## src/rtl/bus_arbiter_if.sv

```systemverilog
`default_nettype none
// +--------------------------------------------------------------------+
// | bus_arbiter_if : two-master request bus plus downstream memory bus  |
// | Rev 1.0                                                             |
// +--------------------------------------------------------------------+
interface bus_arbiter_if #(
   parameter int AW = 16,
   parameter int DW = 32
);
   logic [AW-1:0] m0_addr;
   logic          m0_rd_en;
   logic          m0_wr_en;
   logic [DW-1:0] m0_wr_data;
   logic [DW-1:0] m0_rd_data;
   logic          m0_rd_valid;
   logic          m0_wr_ack;

   logic [AW-1:0] m1_addr;
   logic          m1_rd_en;
   logic          m1_wr_en;
   logic [DW-1:0] m1_wr_data;
   logic [DW-1:0] m1_rd_data;
   logic          m1_rd_valid;
   logic          m1_wr_ack;

   logic [AW-1:0] s_addr;
   logic          s_rd_en;
   logic          s_wr_en;
   logic [DW-1:0] s_wr_data;
   logic [DW-1:0] s_rd_data;
   logic          s_rd_valid;

   logic          err;
   logic          err_clr;
   logic          busy;

   // slave: the arbiter, serving both requesters; master: requesters and memory
   modport slave (
      input  m0_addr, m0_rd_en, m0_wr_en, m0_wr_data,
      output m0_rd_data, m0_rd_valid, m0_wr_ack,
      input  m1_addr, m1_rd_en, m1_wr_en, m1_wr_data,
      output m1_rd_data, m1_rd_valid, m1_wr_ack,
      output s_addr, s_rd_en, s_wr_en, s_wr_data,
      input  s_rd_data, s_rd_valid,
      output err, busy,
      input  err_clr
   );

   modport master (
      output m0_addr, m0_rd_en, m0_wr_en, m0_wr_data,
      input  m0_rd_data, m0_rd_valid, m0_wr_ack,
      output m1_addr, m1_rd_en, m1_wr_en, m1_wr_data,
      input  m1_rd_data, m1_rd_valid, m1_wr_ack,
      input  s_addr, s_rd_en, s_wr_en, s_wr_data,
      output s_rd_data, s_rd_valid,
      input  err, busy,
      output err_clr
   );
endinterface
`default_nettype wire

```

## src/rtl/bus_arbiter.sv

```systemverilog
`default_nettype none
// +--------------------------------------------------------------------+
// | bus_arbiter : round-robin two-master arbiter with read timeout      |
// | Rev 1.0                                                             |
// +--------------------------------------------------------------------+
module bus_arbiter #(
   parameter int            AW       = 16,
   parameter int            DW       = 32,
   parameter int            TIMEOUT  = 15,
   parameter logic [DW-1:0] ERR_DATA = 32'hDEADBEEF
) (
   input  logic          clk,
   input  logic          rst,
   bus_arbiter_if.slave  bus
);

   localparam logic [2:0] IDLE = 3'd0;
   localparam logic [2:0] WR   = 3'd1;
   localparam logic [2:0] RD   = 3'd2;
   localparam logic [2:0] WAIT = 3'd3;
   localparam logic [2:0] DONE = 3'd4;

   localparam logic [7:0] TO_LAST = 8'(TIMEOUT);

   logic [2:0]    state_q, state_d;
   logic          gnt_q, gnt_d;
   logic [7:0]    cnt_q, cnt_d;
   logic          err_q, err_d;
   logic          busy_q, busy_d;
   logic [AW-1:0] s_addr_q, s_addr_d;
   logic [DW-1:0] s_wr_data_q, s_wr_data_d;
   logic          s_rd_en_q, s_rd_en_d;
   logic          s_wr_en_q, s_wr_en_d;
   logic [DW-1:0] rd_data0_q, rd_data0_d;
   logic [DW-1:0] rd_data1_q, rd_data1_d;
   logic [1:0]    rd_valid_q, rd_valid_d;
   logic [1:0]    wr_ack_q, wr_ack_d;

   logic w_pend0, w_pend1, w_grant, w_take, w_timeout;

   assign w_pend0 = bus.m0_rd_en | bus.m0_wr_en;
   assign w_pend1 = bus.m1_rd_en | bus.m1_wr_en;
   assign w_grant = (w_pend0 & w_pend1) ? ~gnt_q : w_pend1;

   always_ff @(posedge clk) begin
      if (rst) begin
         state_q     <= IDLE;
         gnt_q       <= 1'b1;
         cnt_q       <= '0;
         err_q       <= 1'b0;
         busy_q      <= 1'b0;
         s_addr_q    <= '0;
         s_wr_data_q <= '0;
         s_rd_en_q   <= 1'b0;
         s_wr_en_q   <= 1'b0;
         rd_data0_q  <= '0;
         rd_data1_q  <= '0;
         rd_valid_q  <= '0;
         wr_ack_q    <= '0;
      end else begin
         state_q     <= state_d;
         gnt_q       <= gnt_d;
         cnt_q       <= cnt_d;
         err_q       <= err_d;
         busy_q      <= busy_d;
         s_addr_q    <= s_addr_d;
         s_wr_data_q <= s_wr_data_d;
         s_rd_en_q   <= s_rd_en_d;
         s_wr_en_q   <= s_wr_en_d;
         rd_data0_q  <= rd_data0_d;
         rd_data1_q  <= rd_data1_d;
         rd_valid_q  <= rd_valid_d;
         wr_ack_q    <= wr_ack_d;
      end
   end

   // cnt_q counts WAIT cycles already spent, so a read accepts s_rd_valid
   // for TIMEOUT+1 cycles after the s_rd_en strobe.
   always_comb begin
      state_d   = state_q;
      gnt_d     = gnt_q;
      cnt_d     = cnt_q;
      w_take    = 1'b0;
      w_timeout = 1'b0;
      case (state_q)
         IDLE: begin
            if (w_pend0 | w_pend1) begin
               gnt_d   = w_grant;
               state_d = (w_grant ? bus.m1_wr_en : bus.m0_wr_en) ? WR : RD;
            end
         end
         WR: state_d = IDLE;
         RD: begin
            cnt_d = '0;
            if (bus.s_rd_valid) begin
               w_take  = 1'b1;
               state_d = DONE;
            end else begin
               state_d = WAIT;
            end
         end
         WAIT: begin
            if (bus.s_rd_valid) begin
               w_take  = 1'b1;
               state_d = DONE;
            end else if (cnt_q == TO_LAST) begin
               w_timeout = 1'b1;
               state_d   = DONE;
            end else begin
               cnt_d = cnt_q + 8'd1;
            end
         end
         DONE:    state_d = IDLE;
         default: state_d = IDLE;
      endcase
   end

   always_comb begin
      s_addr_d    = s_addr_q;
      s_wr_data_d = s_wr_data_q;
      rd_data0_d  = rd_data0_q;
      rd_data1_d  = rd_data1_q;
      if (state_q == IDLE && state_d != IDLE) begin
         s_addr_d    = w_grant ? bus.m1_addr : bus.m0_addr;
         s_wr_data_d = w_grant ? bus.m1_wr_data : bus.m0_wr_data;
      end
      if (w_take | w_timeout) begin
         if (gnt_q) rd_data1_d = w_take ? bus.s_rd_data : ERR_DATA;
         else       rd_data0_d = w_take ? bus.s_rd_data : ERR_DATA;
      end
      s_wr_en_d  = (state_d == WR);
      s_rd_en_d  = (state_d == RD);
      busy_d     = (state_d != IDLE);
      wr_ack_d   = (state_d == WR)   ? (gnt_d ? 2'b10 : 2'b01) : 2'b00;
      rd_valid_d = (state_d == DONE) ? (gnt_d ? 2'b10 : 2'b01) : 2'b00;
      // A timeout in the same cycle as err_clr keeps the flag set.
      err_d      = w_timeout | (err_q & ~bus.err_clr);
   end

   assign bus.s_addr      = s_addr_q;
   assign bus.s_wr_data   = s_wr_data_q;
   assign bus.s_rd_en     = s_rd_en_q;
   assign bus.s_wr_en     = s_wr_en_q;
   assign bus.m0_rd_data  = rd_data0_q;
   assign bus.m1_rd_data  = rd_data1_q;
   assign bus.m0_rd_valid = rd_valid_q[0];
   assign bus.m1_rd_valid = rd_valid_q[1];
   assign bus.m0_wr_ack   = wr_ack_q[0];
   assign bus.m1_wr_ack   = wr_ack_q[1];
   assign bus.err         = err_q;
   assign bus.busy        = busy_q;

endmodule
`default_nettype wire

```

## src/flat_wrapper.sv

```systemverilog
// flat-port wrapper written by rule: the top's interface ports become plain ports
module bus_arbiter_flat 
#(
   parameter int            AW       = 16,
   parameter int            DW       = 32,
   parameter int            TIMEOUT  = 15,
   parameter logic [DW-1:0] ERR_DATA = 32'hDEADBEEF
)
  (clk, rst, bus_m0_addr, bus_m0_rd_en, bus_m0_wr_en, bus_m0_wr_data, bus_m0_rd_data, bus_m0_rd_valid, bus_m0_wr_ack, bus_m1_addr, bus_m1_rd_en, bus_m1_wr_en, bus_m1_wr_data, bus_m1_rd_data, bus_m1_rd_valid, bus_m1_wr_ack, bus_s_addr, bus_s_rd_en, bus_s_wr_en, bus_s_wr_data, bus_s_rd_data, bus_s_rd_valid, bus_err, bus_busy, bus_err_clr);
  bus_arbiter_if #(.AW(AW), .DW(DW)) bus_i ();
  input  logic clk;
  input  logic rst;
  input wire logic [$bits(bus_i.m0_addr)-1:0] bus_m0_addr;
  input wire logic [$bits(bus_i.m0_rd_en)-1:0] bus_m0_rd_en;
  input wire logic [$bits(bus_i.m0_wr_en)-1:0] bus_m0_wr_en;
  input wire logic [$bits(bus_i.m0_wr_data)-1:0] bus_m0_wr_data;
  output wire logic [$bits(bus_i.m0_rd_data)-1:0] bus_m0_rd_data;
  output wire logic [$bits(bus_i.m0_rd_valid)-1:0] bus_m0_rd_valid;
  output wire logic [$bits(bus_i.m0_wr_ack)-1:0] bus_m0_wr_ack;
  input wire logic [$bits(bus_i.m1_addr)-1:0] bus_m1_addr;
  input wire logic [$bits(bus_i.m1_rd_en)-1:0] bus_m1_rd_en;
  input wire logic [$bits(bus_i.m1_wr_en)-1:0] bus_m1_wr_en;
  input wire logic [$bits(bus_i.m1_wr_data)-1:0] bus_m1_wr_data;
  output wire logic [$bits(bus_i.m1_rd_data)-1:0] bus_m1_rd_data;
  output wire logic [$bits(bus_i.m1_rd_valid)-1:0] bus_m1_rd_valid;
  output wire logic [$bits(bus_i.m1_wr_ack)-1:0] bus_m1_wr_ack;
  output wire logic [$bits(bus_i.s_addr)-1:0] bus_s_addr;
  output wire logic [$bits(bus_i.s_rd_en)-1:0] bus_s_rd_en;
  output wire logic [$bits(bus_i.s_wr_en)-1:0] bus_s_wr_en;
  output wire logic [$bits(bus_i.s_wr_data)-1:0] bus_s_wr_data;
  input wire logic [$bits(bus_i.s_rd_data)-1:0] bus_s_rd_data;
  input wire logic [$bits(bus_i.s_rd_valid)-1:0] bus_s_rd_valid;
  output wire logic [$bits(bus_i.err)-1:0] bus_err;
  output wire logic [$bits(bus_i.busy)-1:0] bus_busy;
  input wire logic [$bits(bus_i.err_clr)-1:0] bus_err_clr;
  assign bus_i.m0_addr = bus_m0_addr;
  assign bus_i.m0_rd_en = bus_m0_rd_en;
  assign bus_i.m0_wr_en = bus_m0_wr_en;
  assign bus_i.m0_wr_data = bus_m0_wr_data;
  assign bus_m0_rd_data = bus_i.m0_rd_data;
  assign bus_m0_rd_valid = bus_i.m0_rd_valid;
  assign bus_m0_wr_ack = bus_i.m0_wr_ack;
  assign bus_i.m1_addr = bus_m1_addr;
  assign bus_i.m1_rd_en = bus_m1_rd_en;
  assign bus_i.m1_wr_en = bus_m1_wr_en;
  assign bus_i.m1_wr_data = bus_m1_wr_data;
  assign bus_m1_rd_data = bus_i.m1_rd_data;
  assign bus_m1_rd_valid = bus_i.m1_rd_valid;
  assign bus_m1_wr_ack = bus_i.m1_wr_ack;
  assign bus_s_addr = bus_i.s_addr;
  assign bus_s_rd_en = bus_i.s_rd_en;
  assign bus_s_wr_en = bus_i.s_wr_en;
  assign bus_s_wr_data = bus_i.s_wr_data;
  assign bus_i.s_rd_data = bus_s_rd_data;
  assign bus_i.s_rd_valid = bus_s_rd_valid;
  assign bus_err = bus_i.err;
  assign bus_busy = bus_i.busy;
  assign bus_i.err_clr = bus_err_clr;
  bus_arbiter #(.AW(AW), .DW(DW), .TIMEOUT(TIMEOUT), .ERR_DATA(ERR_DATA)) u_core (.clk(clk), .rst(rst), .bus(bus_i));
endmodule
```

## config.mk

```make
export PLATFORM = asap7
export DESIGN_NAME = bus_arbiter_flat
export DESIGN_NICKNAME = d
export VERILOG_FILES = /design/src/rtl/bus_arbiter_if.sv /design/src/rtl/bus_arbiter.sv /design/src/flat_wrapper.sv
export SDC_FILE = /design/constraint.sdc
export NUM_CORES = 1
export LEC_CHECK = 0
export ABC_AREA = 1
export BUFFER_PORTS_ARGS = -buffer_cell BUFx4_ASAP7_75t_R
export CAP_MARGIN = 25
export CORE_MARGIN = 2.5
export CORE_UTILIZATION = 31
export CORNER = WC
export DETAILED_ROUTE_END_ITERATION = 8
export SLEW_MARGIN = 20
export SYNTH_ARGS = -nofsm -noshare
export SYNTH_HDL_FRONTEND = slang
export SYNTH_SLANG_ARGS = --single-unit
```

## constraint.sdc

```tcl
# times in ps, capacitances in fF
create_clock -name clk -period 530 [get_ports clk]
set_clock_uncertainty 20 [all_clocks]
set_input_delay 159 -clock clk [delete_from_list [all_inputs] [get_ports clk]]
set_output_delay 159 -clock clk [all_outputs]
set_load 0.5 [all_outputs]
```

### Word-level counts from Yosys, hierarchy flattened

Cells that the tools add are included.

| storage, ports and cells | value |
|---|---|
| register bits | 132 |
| input bits | 136 |
| output and inout port bits | 120 |
| word-level logic and storage cells | 65 |

| cells by class | value |
|---|---|
| add/sub/neg operators | 1 |
| equal/unequal tests | 8 |
| mux-type cells | 22 |
| bitwise logic cells | 11 |
| reductions and logical operators | 10 |

Operators by type and width:

| cell | number |
|---|---|
| $mux 32 | 2 |
| $mux 16 | 1 |
| $mux 8 | 2 |
| $pmux 8 s2 | 1 |
| $mux 3 | 4 |
| $eq 3x2->1 const B | 3 |
| $mux 1 | 9 |
| $pmux 3 s3 | 1 |
| $add 8x1->8 const B | 1 |
| $eq 8x4->1 const B | 1 |
| $reduce_or 2->1 | 3 |
| $or 1x1->1 | 5 |
| $mux 2 | 2 |
| $ne 2x2->1 const B | 2 |
| $not 1->1 | 4 |
| $reduce_and 2->1 | 2 |
| $eq 3x1->1 const B | 1 |
| $eq 3x3->1 const B | 1 |
| $logic_not 3->1 | 1 |
| $reduce_and 3->1 | 1 |
| $reduce_bool 3->1 | 1 |
| $and 1x1->1 | 2 |
| $reduce_bool 2->1 | 1 |
| $logic_and 1x1->1 | 1 |

### Depth between registers and ports, before layout

Gate-level depths: netlist (run 1).

| logic depth | value |
|---|---|
| depth after elaboration | 10 |
| depth in mapped cells | 10 |
| mapped depth without buffers | 8 |

### Worst setup path before layout (run 1)

No wires, ideal clock.

| timing path | value |
|---|---|
| path type | input -> register |
| start point | input bus_m1_wr_en |
| end point | register u_core.s_addr_q[10] (netlist: u_core.bus.s_addr[10]) |
| library setup time | 28.2 ps |
| data arrival time | 445.7 ps |
| data required time | 481.8 ps |
| path slack | 36.2 ps |
| stages on the path | 9 |
| buffers on the path | 2 |
| cells stage by stage | NOR2x1 > NAND2x1 > AND2x2 > INVx1 > BUFx2 > BUFx2 > AOI21x1 > AO21x1 > INVx1 |

| between the ends | value |
|---|---|
| word-level cells in the longest chain between the ends | 9 |
| elaborated cells on any way between the ends | 11 |
| those cells by class | mux: 6; bitwise: 3; reduce/logical: 2 |

Ends and longest elaborated chain:

| item | RTL line | RTL |
|---|---|---|
| start, declared | flat_wrapper.sv:22 | `input wire logic [$bits(bus_i.m1_wr_en)-1:0] bus_m1_wr_en;` |
| $or 1x1->1 | bus_arbiter.sv:42 | `assign w_pend1 = bus.m1_rd_en \| bus.m1_wr_en;` |
| $and 1x1->1 | bus_arbiter.sv:43 | `assign w_grant = (w_pend0 & w_pend1) ? ~gnt_q : w_pend1;` |
| $mux 1 | bus_arbiter.sv:43 |  |
| $mux 1 | bus_arbiter.sv:89 | `state_d = (w_grant ? bus.m1_wr_en : bus.m0_wr_en) ? WR : RD;` |
| $mux 2 | bus_arbiter.sv:89 |  |
| $mux 3 | bus_arbiter.sv:87 | `if (w_pend0 \| w_pend1) begin` |
| $pmux 3 s3 | bus_arbiter.sv:85 | `case (state_q)` |
| $reduce_bool 3->1 | bus_arbiter.sv:123 | `if (state_q == IDLE && state_d != IDLE) begin` |
| $logic_and 1x1->1 | bus_arbiter.sv:123 |  |
| end signal, assigned | bus_arbiter.sv:66 | `s_addr_q <= s_addr_d;` |
| end, declared | bus_arbiter.sv:30 | `logic [AW-1:0] s_addr_q, s_addr_d;` |

Several ways; a longest one is shown, not always the timed one.
A chain may end at the register's enable or synchronous reset.

### Worst setup path in the final report (run 1)

| timing path | value |
|---|---|
| start point | register u_core.cnt_q[0] |
| end point | register u_core.rd_data1_q[10] (netlist: u_core.bus.m1_rd_data[10]) |

| between the ends | value |
|---|---|
| word-level cells in the longest chain between the ends | 6 |

Ends and longest elaborated chain:

| item | RTL line | RTL |
|---|---|---|
| start, declared | bus_arbiter.sv:27 | `logic [7:0] cnt_q, cnt_d;` |
| start signal, assigned | bus_arbiter.sv:63 | `cnt_q <= cnt_d;` |
| $eq 8x4->1 | bus_arbiter.sv:106 | `end else if (cnt_q == TO_LAST) begin` |
| $mux 1 | bus_arbiter.sv:106 |  |
| $mux 1 | bus_arbiter.sv:103 | `if (bus.s_rd_valid) begin` |
| $mux 1 | bus_arbiter.sv:85 |  |
| $or 1x1->1 | bus_arbiter.sv:127 | `if (w_take \| w_timeout) begin` |
| $reduce_and 2->1 (no line) | - |  |
| end signal, assigned | bus_arbiter.sv:71 | `rd_data1_q <= rd_data1_d;` |
| end, declared | bus_arbiter.sv:35 | `logic [DW-1:0] rd_data1_q, rd_data1_d;` |

Every way passes these cells.

==> results of run 1 <==
registers in the layout, indices dropped and copies added, names as in the netlist:
signal	flops
u_core.bus.s_wr_en	1
u_core.rd_valid_q	2
u_core.state_q	3
u_core.bus.s_rd_en	1
u_core.bus.busy	1
u_core.bus.err	1
u_core.bus.s_wr_data	32
u_core.cnt_q	8
u_core.gnt_q	1
u_core.wr_ack_q	2
u_core.bus.s_addr	16
u_core.bus.m1_rd_data	32
u_core.bus.m0_rd_data	32
synth_stat cells (4+ instances only):
cell | count | share of area (%)
INVx1_ASAP7_75t_R | 195 | 8.9
OA21x2_ASAP7_75t_R | 8 | 0.85
OR3x1_ASAP7_75t_R | 16 | 1.5
AO21x1_ASAP7_75t_R | 147 | 13
DFFHQNx1_ASAP7_75t_R | 132 | 40
OAI21x1_ASAP7_75t_R | 24 | 2.9
BUFx2_ASAP7_75t_R | 44 | 3.4
NOR2x1_ASAP7_75t_R | 43 | 3.9
NAND2x1_ASAP7_75t_R | 63 | 5.8
AND3x1_ASAP7_75t_R | 8 | 0.73
AND2x2_ASAP7_75t_R | 6 | 0.55
AOI21x1_ASAP7_75t_R | 121 | 15
BUFx3_ASAP7_75t_R | 4 | 0.37
report_power, final:
group	leakage (nW)	switching, mW	internal (mW)
clock	121	0.111	0.161
sequential	355	0.0190	0.292
combinational	1330	0.140	0.143
total	1810	0.271	0.596
layout by cell type (no fill, tap or decap), drive strengths merged:
cell / count
OAI21: 24
NAND3: 3
NOR3: 2
AOI21: 121
OR3: 16
AO21: 147
NOR2: 44
AND2: 7
OA21: 8
CKINVDC: 4
AND3: 8
NAND2: 65
BUF: 300
DFFHQN: 132
INV: 205
critical path: cells and delay by family, from the launching register on:
kind                   cells  cell delay, ps
AND/OR/NAND/NOR            4             209
buffers and inverters      2              44
flip-flops                 1             104
AO/OA/AOI/OAI              2              67
metrics by stage:
| stage | hold slack [ps] | worst slack (ps) | std cells | power (mW) | instance area, um^2 |
|---|---|---|---|---|---|
| 3_3_place_gp | 57.5 | 35.1 | 1182 | 0.609 | 124 |
| 6_report | 57.4 | 56.3 | 1214 | 0.869 | 131 |
| 3_5_place_dp | 58.1 | 29.5 | 1182 | 0.609 | 124 |
| 4_1_cts | 58.3 | 55.2 | 1214 | 0.879 | 131 |
| 2_1_floorplan | 55.6 | 36.2 | 827 | 0.498 | 95.6 |
| 5_1_grt | 59.4 | 28.9 | 1214 | 0.903 | 131 |
kinds of logic (layout without fill, tap and decap cells):
logic type,Yosys count,after routing
compound gates,300,300
flops,132,132
simple gates,145,145
buf+inv,250,509
layout make-up:
cell class / instances / area, um^2 / share of cell area (%)
Clock buffer: 21 / 4.75 / 3.64
Multi-Input combinational cell: 445 / 44.0 / 33.7
Tap cell: 128 / 3.73 / 2.86
Sequential cell: 132 / 38.5 / 29.5
Inverter: 198 / 8.82 / 6.75
Clock inverter: 11 / 2.06 / 1.57
Timing Repair Buffer: 279 / 28.8 / 22.1
path summary, 6_finish.rpt:
kind                                               from                                      to  slack (ps)
setup / recovery           u_core.cnt_q[0]$_SDFFE_PP0P_  u_core.bus.m1_rd_data[10]$_SDFFE_PP0P_          56
hold / removal    u_core.bus.m1_rd_data[3]$_SDFFE_PP0P_   u_core.bus.m1_rd_data[3]$_SDFFE_PP0P_          57
setup reg to reg           u_core.cnt_q[0]$_SDFFE_PP0P_  u_core.bus.m1_rd_data[10]$_SDFFE_PP0P_          56
hold reg to reg   u_core.bus.m1_rd_data[3]$_SDFFE_PP0P_   u_core.bus.m1_rd_data[3]$_SDFFE_PP0P_          57
per-layer routing:
| layer | vias to the layer above | routed length (um) | GRT usage, % |
|---|---|---|---|
| M6 | 0 | 0 | 0 |
| M2 | 3753 | 1070 | 13.6 |
| M7 | - | 0 | 0 |
| M5 | 0 | 143 | 2.20 |
| M3 | 459 | 1040 | 10.5 |
| M1 | 3062 | - | - |
| M4 | 105 | 523 | 6.41 |
==> results.toml, run 1 <==
[setup_path]
critical_path.max_stage_delay_ps = 104
worst_path_most_repeated_cell = "AOI21x1_ASAP7_75t_R"
path_cells = "NOR2x2 > AND2x4 > NAND3x2 > INVx2 > AOI21x1 > INVx3 > NAND2x2 > AOI21x1"
critical_path.slowest_cell = "DFFHQNx1_ASAP7_75t_R"
critPathKind = "flop to flop"
depth_of_the_worst_register_to_register_path = 8
arrival_ps = 561
cp_max_fo = 24
crit_path_end_kind = "flop"
timing.critical_path.required_ps = 618
start_kind = "flop"

[clocking]
clk_latency_ps = 124
post_cts_hold_buffers = 0
cts_tree = "built"
cts_inserted_buffers = 17
clkTransAtPathRegs_ps = 24
clkSinkCount = 132
clock_tree.htree_level_count = 4
post_cts_resize_count = 0
cts.root.buffer_cell = "BUFx4_ASAP7_75t_R"
cts.path.max_buffers = 2
postCtsSetupRepairBufs = 0

[placed_design]
gp_routability_congestion = 0.547
portBuffers = 255
detailedPlacementHpwl_um = 2200

[finish]
finalCoreUtilization_pct = 43.2
nets = 1209
antenna_cells_inserted = 0
post_route_cells_drive_above_1_share_pct = 31.0
final.fill_count = 1523
areaGrowthSynthToFinish_pct = 36.7

[die]
die_x_um = 22.6
io_pins = 256
dieArea_um2 = 509
die_h_um = 22.6
cell_row_count = 64
fp.coreArea_um2 = 302
start_util_pct = 31.6

[yosys]
synthCells = 827
synth_seq_area_share_pct = 40.3
post_synth_xor_area_fraction_pct = 0
mappedNetlistArea_um2 = 95.6
synth_seq_cells = 132
synth_comb_area_leader = "compound AO/OA/AOI/OAI gates"
synth_simple_gate_area_share_pct = 14.0
post_synth_fa_ha_maj_area_fraction_pct = 0
yosys_warnings = 1
synth_top_flop_cell = "DFFHQNx1_ASAP7_75t_R"
async_reset_ff_share_pct = 0
avgSynthCellArea_um2 = 0.116
synth_fp_nets = 963
synth_cell_types = 23
synth_compound_area_share_pct = 32.0

[run_status]
run_status = "completed"

[grt]
number_of_global_route_vias_before_repair = 6973
pin_count_of_the_biggest_net_entering_global_routing = 53
grt_first_pass_wirelength_um = 4140
grtUsageTotal_pct = 6.56
grt_overflow = 0

[detailed_routing]
finalWirelength_um = 2780
drt_pass1_iterations = 4
route.vias.total = 7379
detail_route.drc_violations = 0
drt-wirelength-per-cell_um = 2.29
viasPerCell = 6.08
dr.first_iter.drc_count = 102
drt.antenna.violating_nets = 0

[run]
max-cap-violations = 0

[timing]
finalWorstPathRequiredPeriod_ps = 474
tightest_slew_ps = 231
setup-violations-final = 0
totalNegativeSetupSlack_ps = 0
max_slew_margin_pct = 27.7
layout_worst_path_cycle_share_pct = 89.4
rsz_0062_raised_after_global_routing = "no"
hold_viol_final = 0
slew_viol_final = 0
max_clock_freq_mhz = 2110

[pwr]
ir_worst_vdd_uv = 2140
power.density_cell_area_nw_per_um2 = 6650
leakagePower_nw = 1810

[min_path]
hold-path-cell-count = 1
worst_hold_path_type = "flop to flop"
No activity file was read; power rests on OpenSTA's default activity.
==> run 2: changes to the inputs <==
- CORE_UTILIZATION: 31 -> 33
==> results.toml, run 2 (synthesis gave the netlist of run 1 again) <==
[run_status]
run_status = "completed"

[timing]
totalNegativeSetupSlack_ps = 0
max_clock_freq_mhz = 2110
slew_viol_final = 0
hold_ws_ps = 57.5
hold_viol_final = 0
finalWorstPathRequiredPeriod_ps = 473
layout_worst_path_cycle_share_pct = 89.3
max_slew_margin_pct = 29.4
tightest_slew_ps = 226
setup-violations-final = 0
rsz_0062_raised_after_global_routing = "no"

[setup_path]
timing.rr.start = "u_core.cnt_q[0]$_SDFFE_PP0P_"
cp_max_fo = 24
timing.critical_path.required_ps = 616
arrival_ps = 559
crit_path_end_kind = "flop"
crit_path_start = "u_core.cnt_q[0]$_SDFFE_PP0P_"
critPathKind = "flop to flop"
start_kind = "flop"

[placed_design]
portBuffers = 255
detailedPlacementHpwl_um = 2160
gp_routability_congestion = 0.545
placedCellCount = 1178

[detailed_routing]
drt.antenna.violating_nets = 0
dr.first_iter.drc_count = 82
finalWirelength_um = 2720
wl_m3_um = 974
viasPerCell = 6.07
drt-wirelength-per-cell_um = 2.25
m2Wirelength_um = 1060
dr_wl_m4_um = 507
drt_pass1_iterations = 4
route.vias.total = 7336
detail_route.drc_violations = 0

[die]
die_x_um = 22.0
dieArea_um2 = 485
io_pins = 256
start_util_pct = 33.7
cell_row_count = 62
fp.coreArea_um2 = 284
die_h_um = 22.0

[grt]
grtUsageTotal_pct = 6.74
pin_count_of_the_biggest_net_entering_global_routing = 49
grt_overflow = 0
grt_first_pass_wirelength_um = 4060
number_of_global_route_vias_before_repair = 6980

[finish]
areaGrowthSynthToFinish_pct = 35.3
leading_cell_type_in_the_layout_fill_and_taps_excluded = "BUFx4_ASAP7_75t_R"
final.fill_count = 1527
final_cell_mix = "256 x BUFx4_ASAP7_75t_R, 192 x INVx1_ASAP7_75t_R, 147 x AO21x1_ASAP7_75t_R"
finalCoreUtilization_pct = 45.6
nets = 1209
antenna_cells_inserted = 0
post_route_cells_drive_above_1_share_pct = 31.0
finish.cell_count_without_fillers = 1209

[pwr]
pwr-share-seq_pct = 37.1
fin_total_pwr_mw = 0.839
switching_share_pct = 31.4
share_comb_of_total_power_pct = 33.8
power.density_cell_area_nw_per_um2 = 6490
leakagePower_nw = 1780
power.switching_mw = 0.263
intPower_mw = 0.574
ir_worst_vdd_uv = 2130
p_clk_share_pct = 29.1

[clocking]
cts_inserted_buffers = 17
cts_tree = "built"
clkTransAtPathRegs_ps = 23
clk_latency_ps = 122
post_cts_hold_buffers = 0
postCtsSetupRepairBufs = 0
post_cts_resize_count = 0
clock_tree.htree_level_count = 4
cts.root.buffer_cell = "BUFx4_ASAP7_75t_R"
cts.path.max_buffers = 2
clkSinkCount = 132

[min_path]
worst_hold_path_type = "flop to flop"
timing.hold.worst.start = "u_core.bus.m0_rd_data[27]$_SDFFE_PP0P_"

[run]
max-cap-violations = 0
[run 2: worst paths after layout]
kind                                                                to  slack [ps]  cells after the start
worst max-delay path            u_core.bus.m1_rd_data[19]$_SDFFE_PP0P_          57                      8
worst min-delay path            u_core.bus.m0_rd_data[27]$_SDFFE_PP0P_          57                      1
worst max register to register  u_core.bus.m1_rd_data[19]$_SDFFE_PP0P_          57                      8
worst min register to register  u_core.bus.m0_rd_data[27]$_SDFFE_PP0P_          57                      1
[run 2: per-layer routing]
layer	vias to the layer above	GRT usage, %	part of all wire, %
M7	-	0	0
M6	0	0	0
M5	0	2.90	6.8
M4	111	6.45	19
M3	456	10.1	36
M2	3708	14.4	39
M1	3061	-	-
[run 2: power by group through the flow]
stage	clock (mW)	combinational, mW	sequential [mW]
after floorplan	0	0.182	0.316
after global placement	0	0.288	0.319
after detailed placement	0	0.288	0.319
after CTS	0.250	0.289	0.312
after global routing	0.258	0.303	0.313
final	0.244	0.284	0.311
[run 2: stage by stage]
stage | setup WS, ps | instance area [um^2]
floorplan | 36.2 | 95.6
global placement | 21.6 | 123
detailed placement | 20.7 | 123
CTS | 51.4 | 129
global route | 29.9 | 129
finish | 56.9 | 129
[run 2: cell type report]
| type | instances | area [um^2] | area share, % |
|---|---|---|---|
| multi-input cells | 445 | 44.0 | 34.0 |
| flip-flops and latches | 132 | 38.5 | 29.8 |
| repair buffers | 279 | 28.5 | 22.1 |
| inverters | 198 | 8.82 | 6.82 |
| clock buffers | 20 | 4.21 | 3.26 |
| well taps | 124 | 3.62 | 2.79 |
| clock inverters | 11 | 1.68 | 1.30 |
[run 2: critical path, cell delays in order (launching register included)]
cell and delay [ps]:
DFFHQNx1_ASAP7_75t_R 105, NOR2x2_ASAP7_75t_R 46, AND2x4_ASAP7_75t_R 43, NAND3x2_ASAP7_75t_R 25, INVx2_ASAP7_75t_R 19, AOI21x1_ASAP7_75t_R 31, INVx3_ASAP7_75t_R 25, NAND2x2_ASAP7_75t_R 95
AOI21x1_ASAP7_75t_R 37
==> run 3: changes to the inputs <==
- ABC_CLOCK_PERIOD_IN_PS: unset -> 450
- CELL_PAD_IN_SITES_DETAIL_PLACEMENT: unset -> 1
- CELL_PAD_IN_SITES_GLOBAL_PLACEMENT: unset -> 1
- PLACE_DENSITY_LB_ADDON: unset -> 0.1
- clock period: 530 -> 450 ps (I/O delays scaled with it)
==> results.toml, run 3 (synthesis gave the netlist of run 1 again) <==
[run_status]
run_status = "completed"

[pwr]
intPower_mw = 0.692
power.switching_mw = 0.314
power.density_cell_area_nw_per_um2 = 7630
ir_worst_vdd_uv = 1870
p_clk_share_pct = 29.3
switching_share_pct = 31.2
fin_total_pwr_mw = 1.01
leakagePower_nw = 1850
pwr-share-seq_pct = 36.4
share_comb_of_total_power_pct = 34.3

[setup_path]
start_kind = "flop"
timing.rr.start = "u_core.cnt_q[2]$_SDFFE_PP0P_"
regToRegEndpoint = "u_core.bus.busy$_SDFF_PP0_"
timing.critical_path.required_ps = 295
arrival_ps = 270
depth_of_the_worst_register_to_register_path = 9
crit_path_start = "u_core.bus.m1_rd_data[16]$_SDFFE_PP0P_"
critPathKind = "flop to output port"
r2r_setup_slack_ps = 33
crit_path_end_kind = "output port"
cp_max_fo = 2

[timing]
layout_worst_path_cycle_share_pct = 94.5
max_slew_margin_pct = 36.0
hold_ws_ps = 43.1
rsz_0062_raised_after_global_routing = "no"
setup-violations-final = 0
slew_viol_final = 0
hold_viol_final = 0
totalNegativeSetupSlack_ps = 0
tightest_slew_ps = 205
finalWorstPathRequiredPeriod_ps = 425
setup_slack_ps = 24.9
max_clock_freq_mhz = 2350

[min_path]
min_delay_worst_endpoint = "u_core.bus.err$_SDFF_PP0_"
timing.hold.worst.start = "bus_err_clr"
worst_hold_path_type = "primary input to flop"
hold-path-cell-count = 3

[run]
max-cap-violations = 0

[detailed_routing]
drt.antenna.violating_nets = 0
m2Wirelength_um = 1020
dr.first_iter.drc_count = 103
drt_pass1_iterations = 4
finalWirelength_um = 2870
drt-wirelength-per-cell_um = 2.32
detail_route.drc_violations = 0
wl_m3_um = 1140
dr_wl_m4_um = 487
viasPerCell = 6.01
route.vias.total = 7442

[finish]
final.fill_count = 1982
areaGrowthSynthToFinish_pct = 38.3
post_route_cells_drive_above_1_share_pct = 32.8
final_cell_mix = "256 x BUFx4_ASAP7_75t_R, 192 x INVx1_ASAP7_75t_R, 147 x AO21x1_ASAP7_75t_R"
sequential_cell_area_um2 = 38.5
layout.cell_area.non_filler_um2 = 132
antenna_cells_inserted = 0
finalCoreUtilization_pct = 46.6
nets = 1237
leading_cell_type_in_the_layout_fill_and_taps_excluded = "BUFx4_ASAP7_75t_R"
finish.cell_count_without_fillers = 1238
multiInputGateArea_um2 = 44.0

[die]
dieArea_um2 = 485
start_util_pct = 33.7
io_pins = 256
die_h_um = 22.0
die_x_um = 22.0
fp.coreArea_um2 = 284
cell_row_count = 62

[clocking]
clkSinkCount = 132
post_cts_hold_buffers = 0
clock_tree.htree_level_count = 4
clk_latency_ps = 122
cts_tree = "built"
cts.root.buffer_cell = "BUFx4_ASAP7_75t_R"
cts.path.max_buffers = 2
clkTransAtPathRegs_ps = 26
postCtsSetupRepairBufs = 0
cts_inserted_buffers = 17
post_cts_resize_count = 0

[grt]
number_of_global_route_vias_before_repair = 7526
grtUsageTotal_pct = 7.19
grt_overflow = 0
grt_first_pass_wirelength_um = 4310
pin_count_of_the_biggest_net_entering_global_routing = 43

[placed_design]
portBuffers = 255
placed_cell_area_um2 = 126
gp_routability_congestion = 0.535
place_ws_ps = -11.6
placedCellCount = 1206
detailedPlacementHpwl_um = 2350
## run 3: routing by layer
layer / share of wire [%] / up-vias / GRT usage (%)
M5: 7.6 / 4 / 3.48
M3: 40 / 376 / 12.1
M1: - / 3118 / -
M7: 0 / - / 0
M4: 17 / 153 / 6.52
M2: 35 / 3791 / 13.8
M6: 0 / 0 / 0
## run 3: worst max-delay path, cell delays in order, from the launching register on
cell	delay (ps)
DFFHQNx1_ASAP7_75t_R	87
INVx1_ASAP7_75t_R	19
BUFx4_ASAP7_75t_R	40
## run 3: layout make-up
| class | count | share of cell area, % |
|---|---|---|
| multi-input cells | 445 | 33.3 |
| flip-flops and latches | 132 | 29.1 |
| repair buffers | 307 | 23.8 |
| inverters | 198 | 6.67 |
| clock buffers | 21 | 3.32 |
| well taps | 124 | 2.73 |
| clock inverters | 11 | 1.11 |
## run 3: worst max path at each step
| stage | endpoint | slack (ps) | cells after the start |
|---|---|---|---|
| after floorplan | u_core.bus.m0_rd_data[0]$_SDFFE_PP0P_ | -11 | 9 |
| after global placement | u_core.bus.s_wr_data[1]$_SDFFE_PP0P_ | -9 | 8 |
| after detailed placement | u_core.bus.s_wr_data[3]$_SDFFE_PP0P_ | -12 | 9 |
| after CTS | u_core.bus.m0_rd_data[4]$_SDFFE_PP0P_ | 14 | 8 |
| after global routing | bus_m1_rd_data[16] | 5 | 2 |
| final | bus_m1_rd_data[16] | 25 | 2 |
## run 3: power groups by stage
stage / sequential [mW] / combinational [mW] / clock (mW)
global route: 0.370 / 0.370 / 0.311
floorplan: 0.372 / 0.217 / 0
CTS: 0.368 / 0.354 / 0.301
global placement: 0.377 / 0.351 / 0
finish: 0.367 / 0.346 / 0.296
detailed placement: 0.376 / 0.353 / 0
